--- src/rtl/exam_loop_ctrl.sv ---
// rtl/exam_loop_ctrl.sv - nested-loop accumulator controller (optional LOOP_CTRL_PARITY_EN)
module exam_loop_ctrl #(
    parameter int WIDTH = 16,
    parameter int CNT_W = 8
) (
    input  logic             CLOCK_50,
    input  logic             rst,
    input  logic             start,
    input  logic [WIDTH-1:0] a,
    input  logic [WIDTH-1:0] b,
    input  logic [WIDTH-1:0] c,
    input  logic [WIDTH-1:0] d,
    output logic [WIDTH-1:0] g,
    output logic [WIDTH-1:0] h,
    output logic             done,
    output logic             busy,
    output logic             err
);

    typedef enum logic [3:0] {
        IDLE   = 4'd0,
        INIT_O = 4'd1,
        COND_O = 4'd2,
        INIT_I = 4'd3,
        COND_I = 4'd4,
        BODY   = 4'd5,
        ITER_I = 4'd6,
        ITER_O = 4'd7,
        DONE   = 4'd8
    } state_t;

    state_t             state_q, state_d;
    logic [CNT_W-1:0]   n_q, n_d;
    logic [CNT_W-1:0]   m_q, m_d;
    logic [WIDTH-1:0]   c_q, c_d;
    logic [WIDTH-1:0]   d_q, d_d;
    logic [CNT_W-1:0]   i_q, i_d;
    logic [CNT_W-1:0]   j_q, j_d;
    logic [WIDTH-1:0]   g_q, g_d;
    logic [WIDTH-1:0]   h_q, h_d;
    logic               done_q, done_d;
    logic               busy_q, busy_d;
    logic               reject;

    // Upper operand bits only matter for the optional parity check.
    logic unused_bits;
    assign unused_bits = ^{a, b};

`ifdef LOOP_CTRL_PARITY_EN
    logic a_odd_q, a_odd_d;
    logic err_q, err_d;
    assign reject = err_q;
    assign err    = err_q;
`else
    assign reject = 1'b0;
    assign err    = 1'b0;
`endif

    // Next-state and datapath updates; one state visit per clock.
    always_comb begin
        state_d = state_q;
        n_d     = n_q;
        m_d     = m_q;
        c_d     = c_q;
        d_d     = d_q;
        i_d     = i_q;
        j_d     = j_q;
        g_d     = g_q;
        h_d     = h_q;
`ifdef LOOP_CTRL_PARITY_EN
        a_odd_d = a_odd_q;
        err_d   = err_q;
`endif
        case (state_q)
            IDLE: begin
                if (start) begin
                    n_d     = a[CNT_W-1:0];
                    m_d     = b[CNT_W-1:0];
                    c_d     = c;
                    d_d     = d;
`ifdef LOOP_CTRL_PARITY_EN
                    a_odd_d = ^a;
`endif
                    state_d = INIT_O;
                end
            end
            INIT_O: begin
                i_d     = '0;
                g_d     = '0;
                h_d     = '0;
`ifdef LOOP_CTRL_PARITY_EN
                err_d   = 1'b0;
                if (!a_odd_q) begin
                    g_d   = '1;
                    h_d   = '1;
                    err_d = 1'b1;
                end
`endif
                state_d = COND_O;
            end
            // A parity reject exits here so its done timing equals the N=0 case.
            COND_O: begin
                if (!reject && (i_q < n_q)) state_d = INIT_I;
                else                        state_d = DONE;
            end
            INIT_I: begin
                j_d     = '0;
                state_d = COND_I;
            end
            COND_I: begin
                if (j_q < m_q) state_d = BODY;
                else           state_d = ITER_O;
            end
            BODY: begin
                g_d     = g_q + c_q;
                h_d     = h_q + d_q + WIDTH'(i_q);
                state_d = ITER_I;
            end
            ITER_I: begin
                j_d     = j_q + CNT_W'(1);
                state_d = COND_I;
            end
            ITER_O: begin
                i_d     = i_q + CNT_W'(1);
                state_d = COND_O;
            end
            DONE: begin
                if (!start) state_d = IDLE;
            end
            default: state_d = IDLE;
        endcase
        done_d = (state_d == DONE);
        busy_d = (state_d != IDLE) && (state_d != DONE);
    end

    // State and datapath registers with asynchronous active-low clear.
    always_ff @(posedge CLOCK_50 or negedge rst) begin
        if (!rst) begin
            state_q <= IDLE;
            n_q     <= '0;
            m_q     <= '0;
            c_q     <= '0;
            d_q     <= '0;
            i_q     <= '0;
            j_q     <= '0;
            g_q     <= '0;
            h_q     <= '0;
            done_q  <= 1'b0;
            busy_q  <= 1'b0;
        end else begin
            state_q <= state_d;
            n_q     <= n_d;
            m_q     <= m_d;
            c_q     <= c_d;
            d_q     <= d_d;
            i_q     <= i_d;
            j_q     <= j_d;
            g_q     <= g_d;
            h_q     <= h_d;
            done_q  <= done_d;
            busy_q  <= busy_d;
        end
    end

`ifdef LOOP_CTRL_PARITY_EN
    // Parity bookkeeping registers, cleared with the rest of the state.
    always_ff @(posedge CLOCK_50 or negedge rst) begin
        if (!rst) begin
            a_odd_q <= 1'b0;
            err_q   <= 1'b0;
        end else begin
            a_odd_q <= a_odd_d;
            err_q   <= err_d;
        end
    end
`endif

    assign g    = g_q;
    assign h    = h_q;
    assign done = done_q;
    assign busy = busy_q;

endmodule

--- config.mk ---
export PLATFORM = asap7
export DESIGN_NAME = exam_loop_ctrl
export DESIGN_NICKNAME = d
export VERILOG_FILES = /design/src/rtl/exam_loop_ctrl.sv
export SDC_FILE = /design/constraint.sdc
export NUM_CORES = 1
export LEC_CHECK = 0
export ABC_AREA = 1
export BUFFER_PORTS_ARGS = -buffer_cell BUFx2_ASAP7_75t_R
export CAP_MARGIN = 20
export CORE_UTILIZATION = 50
export CORNER = TC
export DETAILED_ROUTE_END_ITERATION = 8
export HOLD_SLACK_MARGIN = 3.0
export PLACE_DENSITY = 0.8
export SKIP_LAST_GASP = 1
export SYNTH_ARGS = -nofsm -noshare
export SYNTH_HDL_FRONTEND = slang
export SYNTH_SLANG_ARGS = --single-unit
--- constraint.sdc ---
# times in ps, capacitances in fF
create_clock -name CLOCK_50 -period 710 [get_ports CLOCK_50]
set_input_delay 142 -clock CLOCK_50 [delete_from_list [all_inputs] [get_ports CLOCK_50]]
set_output_delay 142 -clock CLOCK_50 [all_outputs]
set_load 2 [all_outputs]
--- asap7_excerpts/config.mk ---
# From asap7/config.mk (excerpt)
# The design's config.mk overrides what is set with ?=.
export DONT_USE_CELLS          = *x1p*_ASAP7* *xp*_ASAP7*
export DONT_USE_CELLS          += SDF* ICG*
export IO_PLACER_H             ?= M4
export IO_PLACER_V             ?= M5
export PLACE_DENSITY ?= 0.60
export MIN_ROUTING_LAYER       ?= M2
export MIN_CLK_ROUTING_LAYER   ?= M4
export MAX_ROUTING_LAYER       ?= M7
--- asap7_excerpts/tech.lef ---
# From asap7/lef/asap7_tech_1x_201209.lef (excerpt)
LAYER M2
  TYPE ROUTING ;
  DIRECTION HORIZONTAL ;
  WIDTH 0.018 ;
  PITCH 0.045 0.036 ;
END M2
LAYER M3
  TYPE ROUTING ;
  DIRECTION VERTICAL ;
  PITCH 0.036 ;
  WIDTH 0.018 ;
END M3
LAYER M4
  TYPE ROUTING ;
  DIRECTION HORIZONTAL ;
  PITCH 0.048 ;
  WIDTH 0.024 ;
END M4
LAYER M5
  TYPE ROUTING ;
  DIRECTION VERTICAL ;
  PITCH 0.048 ;
  WIDTH 0.024 ;
END M5
LAYER M6
  TYPE ROUTING ;
  DIRECTION HORIZONTAL ;
  PITCH 0.064 ;
  WIDTH 0.032 ;
END M6
LAYER M7
  TYPE ROUTING ;
  DIRECTION VERTICAL ;
  PITCH 0.064 ;
  WIDTH 0.032 ;
  TYPE ROUTING ;
  DIRECTION VERTICAL ;
END M7
# From asap7/lef/asap7sc7p5t_28_R_1x_220121a.lef (excerpt)
SITE asap7sc7p5t
  CLASS CORE ;
  SIZE 0.054 BY 0.270 ;
END asap7sc7p5t
--- asap7_excerpts/setRC.tcl ---
# From asap7/setRC.tcl (excerpt)
# Resistance in kohm and capacitance in fF, per um of wire. Final timing uses extracted values instead.
set_layer_rc -layer M2 -resistance 4.62311E-02 -capacitance 1.84542E-01
set_layer_rc -layer M3 -resistance 3.63251E-02 -capacitance 1.53955E-01
set_layer_rc -layer M4 -resistance 2.03083E-02 -capacitance 1.89434E-01
set_layer_rc -layer M5 -resistance 1.93005E-02 -capacitance 1.71593E-01
set_layer_rc -layer M6 -resistance 1.18619E-02 -capacitance 1.76146E-01
set_layer_rc -layer M7 -resistance 1.25311E-02 -capacitance 1.47030E-01
set_wire_rc -signal -resistance 3.23151E-02 -capacitance 1.73323E-01
set_wire_rc -clock -resistance 5.13971E-02 -capacitance 1.44549E-01
--- asap7_excerpts/cells.lib ---
/* An excerpt, not the whole library; the values are those that the flow read. It holds, for a
   selection of cell families, the type with the most total area after synthesis. It also covers
   part of the worst setup path after layout. Some of that path's arcs have their delay table, in
   full. Further tables are examples, with their first few index points only. Units and nominal
   conditions, the same in each file, are given once. Other cells, attributes and tables are
   omitted. */
/* asap7/lib/NLDM/asap7sc7p5t_AO_RVT_TT_nldm_211120.lib.gz */
library (asap7sc7p5t_AO_RVT_TT_nldm_211120) {
  delay_model : table_lookup;
  capacitive_load_unit (1,ff);
  leakage_power_unit : "1pW";
  time_unit : "1ps";
  voltage_unit : "1V";
  input_threshold_pct_fall : 50;
  input_threshold_pct_rise : 50;
  nom_temperature : 25;
  nom_voltage : 0.7;
  output_threshold_pct_fall : 50;
  output_threshold_pct_rise : 50;
  slew_lower_threshold_pct_fall : 10;
  slew_lower_threshold_pct_rise : 10;
  slew_upper_threshold_pct_fall : 90;
  slew_upper_threshold_pct_rise : 90;
  operating_conditions (PVT_0P7V_25C) {
    process : 1;
    temperature : 25;
    voltage : 0.7;
  }
  cell (AO21x1_ASAP7_75t_R) {
    area : 0.08748;
    leakage_power () {
      value : 121.333;
    }
    pin (Y) {
      direction : output;
      function : "(A1 * A2) + (B)";
    }
    pin (A1) {
      direction : input;
      capacitance : 0.556025;
    }
    pin (A2) {
      direction : input;
      capacitance : 0.57002;
    }
    pin (B) {
      direction : input;
      capacitance : 0.570737;
    }
  }
}
/* asap7/lib/NLDM/asap7sc7p5t_INVBUF_RVT_TT_nldm_220122.lib.gz */
library (asap7sc7p5t_INVBUF_RVT_TT_nldm_211120) {
  lu_table_template (delay_template_7x7_x1) {
    variable_1 : input_net_transition;
    variable_2 : total_output_net_capacitance;
  }
  cell (INVx1_ASAP7_75t_R) {
    area : 0.04374;
    pin (Y) {
      direction : output;
      function : "!A";
      timing () {
        related_pin : "A";
        timing_sense : negative_unate;
        timing_type : combinational;
        cell_rise (delay_template_7x7_x1) {
          index_1 ("5, 10, 20, 40, 80, 160, 320");
          index_2 ("0.72, 1.44, 2.88, 5.76, 11.52, 23.04, 46.08");
          values ( \
            "6.90715, 9.84125, 15.5755, 26.9756, 49.6911, 95.0852, 185.841", \
            "8.69936, 11.6159, 17.3129, 28.738, 51.4415, 96.774, 187.526", \
            "11.5932, 15.2686, 21.1646, 32.4575, 55.0418, 100.506, 191.151", \
            "15.6899, 20.6986, 28.2361, 39.9619, 62.513, 107.798, 198.791", \
            "21.0838, 28.1233, 38.7407, 54.3196, 77.9532, 123.03, 213.516", \
            "28.5652, 38.3047, 53.061, 74.7708, 106.1, 154.007, 243.749", \
            "38.8422, 52.0426, 72.259, 102.852, 146.785, 210.057, 305.864" \
          );
        }
      }
    }
    pin (A) {
      direction : input;
      capacitance : 0.619928;
    }
  }
}
/* asap7/lib/NLDM/asap7sc7p5t_SEQ_RVT_TT_nldm_220123.lib */
library (asap7sc7p5t_SEQ_RVT_TT_nldm_220123) {
  power_lut_template (passive_power_template_7x1) {
    variable_1 : input_transition_time;
  }
  cell (DFFASRHQNx1_ASAP7_75t_R) {
    area : 0.37908;
    leakage_power () {
      value : 288.555;
    }
    pin (QN) {
      direction : output;
      function : "IQN";
    }
    pin (CLK) {
      direction : input;
      capacitance : 0.462899;
      internal_power () {
        when : "(!D * !RESETN * !SETN * !QN)";
        rise_power (passive_power_template_7x1) {
          index_1 ("5, 10");
          values ( \
            "0.267014, 0.264108" \
          );
        }
      }
    }
    pin (D) {
      direction : input;
      capacitance : 0.561679;
    }
    pin (RESETN) {
      direction : input;
      capacitance : 0.73979;
    }
    pin (SETN) {
      direction : input;
      capacitance : 1.07945;
    }
    ff (IQN,IQNN) {
      clear : "!SETN";
      clocked_on : "CLK";
      next_state : "!D";
      preset : "!RESETN";
    }
  }
}
/* asap7/lib/NLDM/asap7sc7p5t_SIMPLE_RVT_TT_nldm_211120.lib.gz */
library (asap7sc7p5t_SIMPLE_RVT_TT_nldm_211120) {
  lu_table_template (delay_template_7x7_x1) {
    variable_1 : input_net_transition;
    variable_2 : total_output_net_capacitance;
  }
  cell (NAND2x1_ASAP7_75t_R) {
    area : 0.08748;
    leakage_power () {
      value : 91.2355;
    }
    pin (Y) {
      direction : output;
      function : "(!A) + (!B)";
      timing () {
        related_pin : "A";
        timing_sense : negative_unate;
        timing_type : combinational;
        cell_fall (delay_template_7x7_x1) {
          index_1 ("5, 10, 20, 40, 80, 160, 320");
          index_2 ("0.72, 1.44, 2.88, 5.76, 11.52, 23.04, 46.08");
          values ( \
            "7.47976, 9.5856, 13.7298, 21.9732, 38.4309, 71.3278, 137.124", \
            "8.81233, 10.9406, 15.108, 23.3538, 39.8414, 72.7334, 138.525", \
            "10.6367, 13.1409, 17.5877, 25.8649, 42.3261, 75.2554, 141.041", \
            "13.2224, 16.3091, 21.5071, 30.6774, 47.2905, 80.2345, 145.816", \
            "16.2852, 20.5129, 27.1652, 38.1793, 56.6533, 89.7456, 155.222", \
            "19.0939, 25.0875, 34.4201, 48.9438, 71.4605, 108.493, 174.931", \
            "19.7212, 28.5903, 42.0332, 62.3251, 92.2146, 137.981, 212.166" \
          );
        }
      }
    }
    pin (A) {
      direction : input;
      capacitance : 0.990183;
    }
    pin (B) {
      direction : input;
      capacitance : 0.990331;
    }
  }
  cell (NOR2x1_ASAP7_75t_R) {
    area : 0.08748;
    leakage_power () {
      value : 82.0628;
    }
    pin (Y) {
      direction : output;
      function : "(!A * !B)";
      timing () {
        related_pin : "B";
        timing_sense : negative_unate;
        timing_type : combinational;
        cell_fall (delay_template_7x7_x1) {
          index_1 ("5, 10, 20, 40, 80, 160, 320");
          index_2 ("0.72, 1.44, 2.88, 5.76, 11.52, 23.04, 46.08");
          values ( \
            "7.43746, 9.9339, 14.7059, 24.0768, 42.7838, 80.1094, 154.764", \
            "9.06089, 11.5417, 16.4448, 25.7787, 44.5342, 81.8424, 156.466", \
            "11.6821, 14.8341, 19.867, 29.299, 48.0189, 85.2409, 159.968", \
            "15.2783, 19.5744, 26.2043, 36.3938, 55.0684, 92.5107, 166.811", \
            "20.1884, 25.9605, 35.1044, 48.7026, 69.7167, 107.044, 181.205", \
            "26.9752, 34.8514, 47.2917, 66.0905, 94.0984, 135.964, 210.14", \
            "36.3657, 47.0843, 63.6853, 89.4632, 127.108, 184.665, 268.804" \
          );
        }
      }
    }
    pin (A) {
      direction : input;
      capacitance : 1.00136;
    }
    pin (B) {
      direction : input;
      capacitance : 1.01718;
    }
  }
}
======== The excerpt's cells in the synthesized netlist ========
instances and area
  cell                           number  area of all instances (um2)
  DFFASRHQNx1                    101     38.287
  AO21x1                         96      8.398
  NOR2x1                         80      6.998
  NAND2x1                        66      5.774
  INVx1                          127     5.555
  types not in the excerpt (27)  295     35.094
  total                          765     100.106

======== Worst setup path after layout, arc by arc ========
Extracted parasitics: loads include the wires, and delays are computed at the effective capacitance, not at the whole load.
start of the path
  kind .................................... reg2reg
  launch clock arrival .................... 68.6 ps
arc by arc
  cell         timing arc  edge in and out  input wire delay (ps)  input slew (ps)  load capacitance (fF)  arc delay (ps)
  DFFASRHQNx1  CLK to QN   rise to fall     0.0                    32.3             2.91                   75.7
  INVx1        A to Y      fall to rise     0.5                    38.9             4.38                   33.7
  FAx1         CI to SN    rise to rise     0.6                    46.6             3.49                   96.1
  NOR2x1       B to Y      rise to fall     0.3                    108.4            3.16                   40.7
  OR2x2        A to Y      fall to fall     0.3                    46.0             1.16                   32.2
  OAI21x1      A1 to Y     fall to rise     0.1                    10.9             4.38                   26.3
  OAI21x1      A2 to Y     rise to fall     0.7                    46.2             3.88                   25.9
  NAND3x1      C to Y      fall to rise     0.7                    34.5             1.11                   26.5
  NAND2x1      A to Y      rise to fall     0.1                    26.7             1.60                   14.7
  AND2x2       B to Y      fall to fall     0.1                    15.7             1.18                   22.2
  OAI21x1      A1 to Y     fall to rise     0.1                    9.1              0.62                   11.2
at the end point
  arrival ................................. 477.2 ps
  required time ........................... 759.4 ps
  setup slack ............................. 282.3 ps

==> flow_summary.yaml <==
logic_synthesis:
  async_flop_share: 1.00
  netlist.area_leader.share: 0.382
  yosysTopAreaCell: "DFFASRHQNx1"
  syn_avg_cell_area_sq_um: 0.131
  synthTopCellsByArea: "DFFASRHQNx1 38%, AO21x1 8.4%, NOR2x1 7.0%, NAND2x1 5.8%, INVx1 5.5%"
  yosysUniqueCellTypes: 32
  synthTopCellsByCount: "127 x INVx1, 101 x DFFASRHQNx1, 96 x AO21x1"
  synth_sequential_area_ratio: 0.382
  synthCells: 765
  yosys.cell_count.top_type: "INVx1"
  yosys_warnings: 1
  synth_flop_cell: "DFFASRHQNx1"
  netlist_area_sq_um: 100
  ys_ff_latch: 101
hold_path:
  holdPathEnd: "g[2]"
  hold_depth: 1
  min-delay-start: "g[2]"
  hold_path.class: "reg2reg"
floorplanning:
  initial_core_util: 0.506
  die_w_microns: 16.1
  pin_count: 102
  row_count: 52
  placeableCoreArea_sq_um: 198
  die-height_microns: 16.1
  die-area_sq_um: 261
sta:
  slew_violations: 0
  fmax_mhz: 2340
  final.period_utilization: 0.602
  finClkSkew_ps: 5.43
  hold_violations: 0
  worst_pin_slew_ps: 216
  setup_viol: 0
  setup_slack_ps: 282
  fin_crit_ps: 428
  rsz0062_at_grt: "false"
  max_slew_margin: 0.324
  tns_ps: 0
outcome:
  run_status: "completed"
clock_tree:
  holdBufCountCts: 0
  h-tree-depth: 3
  clk_latency_ps: 69
  clk_pin_slew_ps: 32
  clock-sinks: 101
  cts_tree: "done"
  cts.path.max_buffers: 2
  post_cts_resized: 0
  cts_buffers: 9
  root_buffer: "BUFx4"
  cts_setup_buffers: 0
setup_path:
  cp-start-kind: "flip-flop"
  critical_path_required_ps: 759
  r2r_cells: 10
  r2r-start: "i_q[3]"
  cp_max_fo: 4
  critPathArrivalTime_ps: 477
  endpoint_kind: "flip-flop"
  cpPeakStageDelay_ps: 96
  path_cells: "INVx1 > FAx1 > NOR2x1 > OR2x2 > OAI21x1 > OAI21x1 > NAND3x1 > NAND2x1 > AND2x2 > OAI21x1"
  path_class: "reg2reg"
  cp_common_cell: "OAI21x1"
  ff2ff_setup_slack_ps: 282
  cp_slowest_cell: "FAx1"
  r2r-end: "h[15]"
layout:
  multiInputGateArea_sq_um: 54.3
  seq_area_sq_um: 38.3
  nets: 1019
  syn2layout_area_growth_pct: 13.7
  stdcell_area_sq_um: 114
  fillCellCount: 1073
  diodes: 0
  final_layout_size_suffix_gt1_frac: 0.226
power:
  switching_share: 0.313
  pwr-share-clk: 0.402
  finalPower_w: 0.000222
  combPwrFrac: 0.055
  powerDensity_nw_per_um2: 1950
  leakagePower_nw: 104
  seq_power_share: 0.543
  p_int_w: 0.000153
  ir_drop_mv: 0.936
  power.switching_w: 0.0000695
route:
  wirelength_microns: 1800
  wl_m4_microns: 164
  wl_m3_microns: 930
  antenna_left: 0
  wl_m2_microns: 649
  vias: 6858
  first_pass_iters: 4
  avgRoutedWirePerCell_microns: 1.71
  drtIter0Drc: 151
  drc: 0
  viasPerCell: 6.54
grt:
  grt_usage: 0.0856
  grt-ovfl-total: 0
  grt_max_degree: 68
  grt_first_pass_wirelength_microns: 2930
  grt_pass1_vias: 6436
placement:
  io_buffer_count: 84
  pre_cts_slack_ps: 259
  dp_hpwl_microns: 1380
  dpl_cell_area_sq_um: 112
  gp_congestion: 0.569
flow_run:
  max_cap_violations: 0
## power groups by stage
stage | Sequential [W] | Clock, W | Combinational (W)
after floorplan | 0.000125 | 0 | 0.00000400
after global placement | 0.000125 | 0 | 0.0000121
after detailed placement | 0.000125 | 0 | 0.0000121
after CTS | 0.000121 | 0.0000915 | 0.0000122
after global routing | 0.000121 | 0.0000959 | 0.0000132
final | 0.000121 | 0.0000892 | 0.0000123
## layout by cell type, fill, tap and decap left out, types with 2 or more instances in the layout
cell type,n
INVx5,2
NOR2x1,80
DFFASRHQNx1,101
INVx6,2
NOR2x2,3
OAI21x1,44
BUFx3,3
AND4x1,2
NAND3x1,3
OAI22x1,6
NAND2x1,66
AO32x1,25
AND3x1,27
OR2x2,9
OA21x2,4
INVx1,127
XOR2x1,6
MAJx2,8
TIEHIx1,101
OR3x1,3
XOR2x2,34
XNOR2x2,12
FAx1,11
BUFx4,9
NAND2x2,3
INVx2,6
AOI21x1,30
AND2x2,32
BUFx2,83
AO21x1,96
## registers in the layout (all words and copies together), names as in the netlist
register / count
c_q: 16
d_q: 16
g: 16
h: 16
i_q: 8
j_q: 8
m_q: 8
n_q: 8
state_q: 3
busy: 1
done: 1
## routing by layer
metal | vias to the layer above | track usage | share of wire
M1 | 2672 | - | -
M2 | 3777 | 0.189 | 0.36
M3 | 350 | 0.181 | 0.52
M4 | 59 | 0.0264 | 0.091
M5 | 0 | 0.0203 | 0.028
M6 | 0 | 0 | 0
M7 | - | 0 | 0
## how the worst max path moves through the flow
stage                 from      end  slack, ps  cells after the start
CTS                 i_q[3]    h[15]        285                     10
global route        i_q[3]    h[15]        268                     10
detailed placement   start  c_q[10]        259                      6
floorplan           i_q[3]    h[11]        317                      9
global placement     start  d_q[14]        264                      5
finish              i_q[3]    h[15]        282                     10
## final cells by class
| cell class | instances | area share |
|---|---|---|
| Inverter | 133 | 0.0519 |
| Tap cell | 104 | 0.0267 |
| Multi-Input combinational cell | 508 | 0.477 |
| Sequential cell | 101 | 0.336 |
| Tie cell | 102 | 0.0392 |
| Timing Repair Buffer | 86 | 0.0555 |
| Clock inverter | 6 | 0.00525 |
| Clock buffer | 9 | 0.00807 |
## worst max-delay path, delay by kind of cell (launching register included)
| kind | cells | cell delay (ps) |
|---|---|---|
| and+or+nand+nor | 5 | 136 |
| adders and majority gates | 1 | 96 |
| DFF | 1 | 76 |
| AOI/OAI and AO/OA | 3 | 63 |
| buffers and inverters | 1 | 34 |
## cell families (layout without fill, tap and decap cells)
| kind of cell | after synthesis | count (layout) | share of synthesized area |
|---|---|---|---|
| xor+xnor | 52 | 52 | 0.0842 |
| simple gates | 230 | 230 | 0.210 |
| compound gates | 207 | 207 | 0.215 |
| flops | 101 | 101 | 0.382 |
| other cells | 2 | 102 | 0.000874 |
| buf+inv | 154 | 234 | 0.0746 |
| fa+ha+maj | 19 | 19 | 0.0329 |
## stage by stage
step / utilization / cells / hold WS (ps)
6_report: 0.575 / 1049 / 67.2
5_1_grt: 0.575 / 1049 / 70.2
4_1_cts: 0.575 / 1049 / 67.1
3_5_place_dp: 0.567 / 1034 / 68.5
3_3_place_gp: 0.567 / 1034 / 67.6
2_1_floorplan: - / 865 / 64.3
Note: power is estimated with default switching activity, not from simulation.
